File: src/rtl/dma_pkg.sv
// Shared types and constants for the DMA FIFO read-side engine.
package dma_pkg;

  localparam int DEPTH      = 8;
  localparam int PTR_W      = $clog2(DEPTH) + 1;  // index bits plus wrap bit
  localparam int WORD_BYTES = 4;

  typedef enum logic [1:0] {
    IDLE,
    FETCH,
    SEND,
    DONE
  } state_t;

  function automatic logic [PTR_W-1:0] bin2gray(input logic [PTR_W-1:0] b);
    return b ^ (b >> 1);
  endfunction

endpackage

File: src/rtl/fifo_rptr_empty.sv
// Read pointer (binary and Gray) and the empty compare against the
// write pointer that has already been synchronized into the read domain.
module fifo_rptr_empty
  import dma_pkg::*;
(
  input  logic             rclk,
  input  logic             rrst_n,
  input  logic             rd_en,
  input  logic [PTR_W-1:0] wptr_gray,
  output logic [PTR_W-1:0] bin_ptr,
  output logic [PTR_W-1:0] gray_ptr,
  output logic             empty
);

  logic [PTR_W-1:0] bin_nxt;

  assign bin_nxt = bin_ptr + PTR_W'(1);

  always_ff @(posedge rclk or negedge rrst_n) begin
    if (!rrst_n) begin
      bin_ptr  <= '0;
      gray_ptr <= '0;
    end else if (rd_en) begin
      bin_ptr  <= bin_nxt;
      gray_ptr <= bin2gray(bin_nxt);
    end
  end

  // Synchronizer lag on wptr_gray makes this compare conservative.
  assign empty = (gray_ptr == wptr_gray);

endmodule

File: src/rtl/dma_fifo_drain.sv
// DMA read-side engine: drains the FWFT FIFO and writes each word to an
// incrementing destination address over a valid/ready port.
module dma_fifo_drain #(
  parameter int DATA_W = 32,
  parameter int ADDR_W = 32,
  parameter int LEN_W  = 16,
  parameter int PTR_W  = dma_pkg::PTR_W
) (
  input  logic              rclk,
  input  logic              rrst_n,
  input  logic              start,
  input  logic [ADDR_W-1:0] dst_addr,
  input  logic [LEN_W-1:0]  xfer_len,
  output logic              busy,
  output logic              done,
  input  logic [PTR_W-1:0]  rq_wptr_gray,
  output logic [PTR_W-1:0]  rd_ptr_gray,
  output logic              fifo_empty,
  output logic              rd_enable_fifo,
  output logic [PTR_W-1:0]  b_rd_ptr,
  input  logic [DATA_W-1:0] rd_data,
  output logic              m_valid,
  output logic [ADDR_W-1:0] m_addr,
  output logic [DATA_W-1:0] m_data,
  input  logic              m_ready
);

  dma_pkg::state_t   state, state_nxt;
  logic [ADDR_W-1:0] addr_q;
  logic [LEN_W-1:0]  remaining;
  logic [DATA_W-1:0] data_q;
  logic              accept;
  logic              last_word;
  logic              load;

  fifo_rptr_empty u_rptr (
    .rclk      (rclk),
    .rrst_n    (rrst_n),
    .rd_en     (rd_enable_fifo),
    .wptr_gray (rq_wptr_gray),
    .bin_ptr   (b_rd_ptr),
    .gray_ptr  (rd_ptr_gray),
    .empty     (fifo_empty)
  );

  assign accept    = (state == dma_pkg::SEND) && m_ready;
  assign last_word = (remaining == LEN_W'(1));
  assign load      = (state == dma_pkg::IDLE) && start && (xfer_len != '0);

  always_comb begin
    state_nxt      = state;
    rd_enable_fifo = 1'b0;
    unique case (state)
      dma_pkg::IDLE: begin
        if (start) state_nxt = (xfer_len == '0) ? dma_pkg::DONE : dma_pkg::FETCH;
      end
      dma_pkg::FETCH: begin
        if (!fifo_empty) begin
          rd_enable_fifo = 1'b1;
          state_nxt      = dma_pkg::SEND;
        end
      end
      dma_pkg::SEND: begin
        // The final word never pulls another word out of the FIFO.
        if (m_ready) begin
          if (last_word)        state_nxt = dma_pkg::DONE;
          else if (!fifo_empty) rd_enable_fifo = 1'b1;
          else                  state_nxt = dma_pkg::FETCH;
        end
      end
      dma_pkg::DONE: state_nxt = dma_pkg::IDLE;
    endcase
  end

  always_ff @(posedge rclk or negedge rrst_n) begin
    if (!rrst_n) begin
      state     <= dma_pkg::IDLE;
      addr_q    <= '0;
      remaining <= '0;
      data_q    <= '0;
    end else begin
      state <= state_nxt;
      if (load) begin
        addr_q    <= dst_addr;
        remaining <= xfer_len;
      end else if (accept) begin
        addr_q    <= addr_q + ADDR_W'(dma_pkg::WORD_BYTES);
        remaining <= remaining - LEN_W'(1);
      end
      if (rd_enable_fifo) data_q <= rd_data;
    end
  end

  assign busy    = (state != dma_pkg::IDLE);
  assign done    = (state == dma_pkg::DONE);
  assign m_valid = (state == dma_pkg::SEND);
  assign m_addr  = addr_q;
  assign m_data  = data_q;

endmodule

File: config.mk
export PLATFORM = asap7
export DESIGN_NAME = dma_fifo_drain
export DESIGN_NICKNAME = d
export VERILOG_FILES = /design/src/rtl/dma_pkg.sv /design/src/rtl/fifo_rptr_empty.sv /design/src/rtl/dma_fifo_drain.sv
export SDC_FILE = /design/constraint.sdc
export NUM_CORES = 1
export LEC_CHECK = 0
export BUFFER_PORTS_ARGS = -buffer_cell BUFx3_ASAP7_75t_R
export CAP_MARGIN = 15
export CORE_MARGIN = 1.2
export CORE_UTILIZATION = 58
export CORNER = WC
export CTS_CLUSTER_SIZE = 14
export DETAILED_ROUTE_END_ITERATION = 10
export PLACE_DENSITY_LB_ADDON = 0.05
export SYNTH_ARGS = -nofsm -noshare
export SYNTH_HDL_FRONTEND = slang
export SYNTH_SLANG_ARGS = --single-unit
File: constraint.sdc
# times in ps, capacitances in fF
create_clock -name rclk -period 660 [get_ports rclk]
set_input_delay 99 -clock rclk [delete_from_list [all_inputs] [get_ports rclk]]
set_output_delay 99 -clock rclk [all_outputs]
set_load 2 [all_outputs]
### Word-level counts from Yosys, hierarchy flattened

Index checks and enable logic that the tools add are counted.

| word-level totals | value |
|---|---|
| register bits after elaboration | 90 |
| output and inout port bits | 77 |
| input port bits | 88 |

| operators by class | value |
|---|---|
| $add $sub $neg | 3 |
| muxes and demuxes | 15 |
| reduce and logical (&&, ||, !) cells | 9 |
| eq/ne operators | 9 |
| bitwise logic cells | 1 |

Operator list:

| cell | number |
|---|---|
| $mux 32 | 2 |
| $add 32x3->32 const B | 1 |
| $mux 16 | 2 |
| $eq 16x1->1 const B | 1 |
| $logic_not 16->1 | 1 |
| $reduce_bool 16->1 | 1 |
| $sub 16x1->16 const B | 1 |
| $mux 2 | 6 |
| $pmux 2 s4 | 1 |
| $add 4x1->4 const B | 1 |
| $eq 2x2->1 const B | 2 |
| $eq 4x4->1 | 1 |
| $ne 2x2->1 const B | 2 |
| $reduce_and 4->1 | 1 |
| $reduce_bool 2->1 | 2 |
| $xor 4x3->4 | 1 |
| $logic_and 1x1->1 | 3 |
| $mux 1 | 3 |
| $ne 3x2->1 const B | 1 |
| $eq 2x1->1 const B | 1 |
| $logic_not 2->1 | 1 |
| $ne 2x1->1 const B | 1 |
| $pmux 1 s2 | 1 |

### Logic depth before layout (Yosys ltp)

| logic depth | value |
|---|---|
| depth in word-level cells | 5 |
| gate-level depth with buffers | 10 |

### Cells and area by module

Synthesis repeated with hierarchy kept, for this count alone.

| unflattened totals | value |
|---|---|
| cells, all modules | 561 |
| area total of the unflattened synthesis | 80.832 µm² |

Modules (own cells, without submodules):

| module | cells an instance | sequential area each (µm²) | instances | area an instance (µm²) |
|---|---|---|---|---|
| dma_fifo_drain | 521 | 31.085 | 1 | 74.635 |
| fifo_rptr_empty | 40 | 2.654 | 1 | 6.196 |

### Worst setup path before layout

No wires, ideal clock.

| timing path | value |
|---|---|
| kind | reg2out |
| from | reg remaining[8] |
| to | out rd_enable_fifo |
| stages on the path, launching flop included | 8 |
| arrival time | 384.2 ps |
| data required time | 561.0 ps |
| path slack | 176.8 ps |
| cells stage by stage | DFFASRHQNx1 AND3x1 AND5x1 AO221x1 BUFx6f INVx2 BUFx6f BUFx12f |

| on the way | value |
|---|---|
| word-level cells in the longest chain between the ends | 4 |

RTL lines:

| what | RTL line | text |
|---|---|---|
| start: declaration | dma_fifo_drain.sv:30 | `logic [LEN_W-1:0] remaining;` |
| start signal: assignment | dma_fifo_drain.sv:85 | `remaining <= xfer_len;` |
| start signal: assignment | dma_fifo_drain.sv:88 | `remaining <= remaining - LEN_W'(1);` |
| $eq 16x1->1 | dma_fifo_drain.sv:47 | `assign last_word = (remaining == LEN_W'(1));` |
| $mux 1 | dma_fifo_drain.sv:66 | `if (last_word) state_nxt = dma_pkg::DONE;` |
| $mux 1 | dma_fifo_drain.sv:65 | `if (m_ready) begin` |
| $pmux 1 s2 | dma_fifo_drain.sv:53 | `unique case (state)` |
| end: declaration | dma_fifo_drain.sv:19 | `output logic rd_enable_fifo,` |

Every way passes these cells.

### Worst setup path in the final report

| timing path | value |
|---|---|
| from | reg state[0] |
| to | out rd_enable_fifo |

| on the way | value |
|---|---|
| word-level cells in the longest chain between the ends | 2 |

RTL lines:

| what | RTL line | text |
|---|---|---|
| start: declaration | dma_fifo_drain.sv:28 | `dma_pkg::state_t state, state_nxt;` |
| start signal: assignment | dma_fifo_drain.sv:77 | `state <= dma_pkg::IDLE;` |
| start signal: assignment | dma_fifo_drain.sv:82 | `state <= state_nxt;` |
| $eq 2x2->1 or $eq 2x1->1 (tied branches) | dma_fifo_drain.sv:53 |  |
| $pmux 1 s2 (*) | dma_fifo_drain.sv:53 |  |

Mark *: on every way between the ends. The rest lies on a longest branch, timed or not.

==> impl_metrics.yaml <==
finish:
  n_fill_cell: 642
  final_core_util_pct: 76.4
  final_nets: 884
  fin_cells: 882
  diodes: 0
  design_area_um2: 96.3
  areaGrowthSynthToFinish_pct: 26.0
  drive_gt1_share_pct: 38.9
placement:
  gp_congestion: 0.573
  portBuffers: 164
  dpl.hpwl_mm: 1.33
  placed_area_um2: 94.6
  dp.cells: 867
  dp_slack_ps: 120
sta:
  fin_crit_ps: 615
  hold_viol_final: 0
  setup-violations-final: 0
  fmax_mhz: 1630
  layout_setup_ws_ps: 45.4
  finClkSkew_ps: 6.66
  holdWs_ps: 19.9
  rsz0062_at_grt: "no"
  finalCritPeriodShare_pct: 93.1
  worst_pin_slew_ps: 232
  finalSetupTns_ps: 0
  drv_slew: 0
  slew_headroom_pct: 27.6
yosys:
  netlist_instances: 561
  yosysMostFrequentCell: "INVx1"
  postSynthAreaPerCell_um2: 0.136
  ys_ff_latch: 89
  yosysTopAreaCell: "DFFASRHQNx1"
  synthFlopType: "DFFASRHQNx1"
  synth_top_area_share_pct: 44.1
  synthesis.area_um2: 76.5
  netlist_top_cells_count: "97 x INVx1, 89 x DFFASRHQNx1, 75 x AO21x1"
  async_flop_share_pct: 100
  synth-seq-area-share_pct: 44.1
  yosys_warnings: 1
  synthTopCellsByArea: "DFFASRHQNx1 44%, AO21x1 8.6%, AND2x2 6.9%, INVx1 5.5%, OR4x1 3.3%"
  ys_types: 42
clock_network:
  cts_tree: "built"
  clockBufferDepth: 2
  ctsRootBufferMaster: "BUFx4"
  insertion_delay_ps: 95
  cts_hold_buf: 0
  ctsResizeCount: 0
  cts_buffers: 9
  cts.htree.levels: 3
  postCtsSetupRepairBufs: 0
  path_clk_slew_ps: 41
  clock-sinks: 89
pwr:
  pwr-share-clk_pct: 10.1
  p_leak_nw: 953
  p_sw_share_pct: 38.0
  ir_drop_mv: 2.99
  p_switching_mw: 0.294
  cellPowerDensity_nw_per_um2: 8040
  p_int_mw: 0.479
  combinationalPowerShare_pct: 56.0
  total_power_mw: 0.774
  seqPwrFrac_pct: 33.9
grt:
  busiest_layer: "M2"
  use_m3_pct: 21.4
  grt_use_total_pct: 11.1
  grt_pass1_vias: 5792
  use_m4_pct: 3.31
  grt_pass1_wl_mm: 2.82
  grt_start_max_net_pins: 55
  gr-usage-m2_pct: 25.9
  grt_overflow_total: 0
hold_path:
  hp-class: "in -> async"
worst_setup_path:
  cp-start-kind: "flop"
  reg2reg_depth: 6
  startpoint: "state[0]"
  cp-end-kind: "output pin"
  cp_data_arrival_time_ps: 516
  critPathMaxFanout: 22
  worstPathRequired_ps: 561
  crit_end: "rd_enable_fifo"
  r2r-end: "u_rptr.bin_ptr[2]"
  worstSetupPathType: "reg -> out"
  timing.rr.start: "remaining[8]"
  regToRegSetupSlack_ps: 108
drt:
  post_drt_wl_per_cell_um: 2.02
  num_vias: 6297
  drc_errors: 0
  ant_nets: 0
  first_pass_iters: 3
  via_per_inst: 7.14
  drt-initial-drc-count: 177
  routed_wl_mm: 1.78
flow_run:
  maxCapViolCount: 0
die:
  io_pins: 165
  die-area_um2: 193
  num_rows: 41
  fp.dieW_um: 13.9
  core_um2: 126
  floorplan.initialDensity_pct: 60.6
  dieHeight_um: 13.9
status:
  status: "complete, no violations"
## how the worst min path moves through the flow
stage,cells after the start,endpoint,slack (ps),from
floorplan,0,m_addr[0],71,rrst_n
global placement,1,m_addr[30],87,m_addr[30]
detailed placement,1,m_addr[30],90,m_addr[30]
CTS,2,m_data[11],23,rd_data[11]
global route,2,m_data[10],18,rd_data[10]
finish,1,m_data[27],20,rrst_n
## logic make-up (layout without fill, tap and decap cells)
kind of cell | after synthesis | count (layout) | synth area share, %
AND/OR/NAND/NOR | 163 | 163 | 20.2
AO/OA/AOI/OAI | 161 | 161 | 23.3
XOR/XNOR | 11 | 11 | 2.38
other | 1 | 89 | 0.0572
buffers and inverters | 136 | 287 | 10.0
flip-flops | 89 | 89 | 44.1
## state kept, by name (all words and copies together) (netlist names)
name             count
u_rptr.bin_ptr       3
state                2
m_data              32
m_addr              32
u_rptr.gray_ptr      4
remaining           16
## placed cells by master, fill, tap and decap left out, drive strengths merged
cell type,instances
OR3,14
BUF,184
OR5,4
AO22,6
OR4,26
AND3,10
OA222,1
AOI22,2
AND2,60
OA211,2
OA31,3
AO21,84
AO222,10
OA21,15
NAND2,9
NOR3,2
XOR2,4
TIEHI,89
DFFASRHQN,89
XNOR2,7
AOI21,9
AO221,7
OR2,8
AOI221,2
OAI22,2
OAI21,3
AND5,4
INV,103
NOR2,19
AND4,6
NAND3,1
AO32,15
## layout make-up
class | count | area [um2] | area share, %
clock buffer | 12 | 1.53 | 1.59
clock inverter | 3 | 0.248 | 0.257
inverter | 100 | 4.42 | 4.59
multi-input combinational | 335 | 35.1 | 36.4
sequential | 89 | 33.7 | 35.0
tap | 82 | 2.39 | 2.48
tie | 89 | 3.89 | 4.04
timing repair buffer | 172 | 15.0 | 15.6
## metal layers
layer	up-vias	share of wire [%]	wire length (um)
M7	-	0	0
M6	0	0	0
M5	0	5.2	92
M4	100	13	227
M3	567	47	843
M2	3335	35	618
M1	2295	-	-
## power by group through the flow
stage	logic [mW]	registers, mW	clock network [mW]
after floorplan	0.337	0.253	0
after global placement	0.426	0.264	0
after detailed placement	0.433	0.266	0
after CTS	0.434	0.262	0.0783
after global routing	0.453	0.267	0.0821
final	0.433	0.263	0.0779
## critical path, stage by stage (launching register included)
cell and delay (ps):
DFFASRHQNx1 145, INVx2 39, OR3x1 54, AO221x2 61
INVx2 61, BUFx3 53
Note: power is estimated with default switching activity, not from simulation.
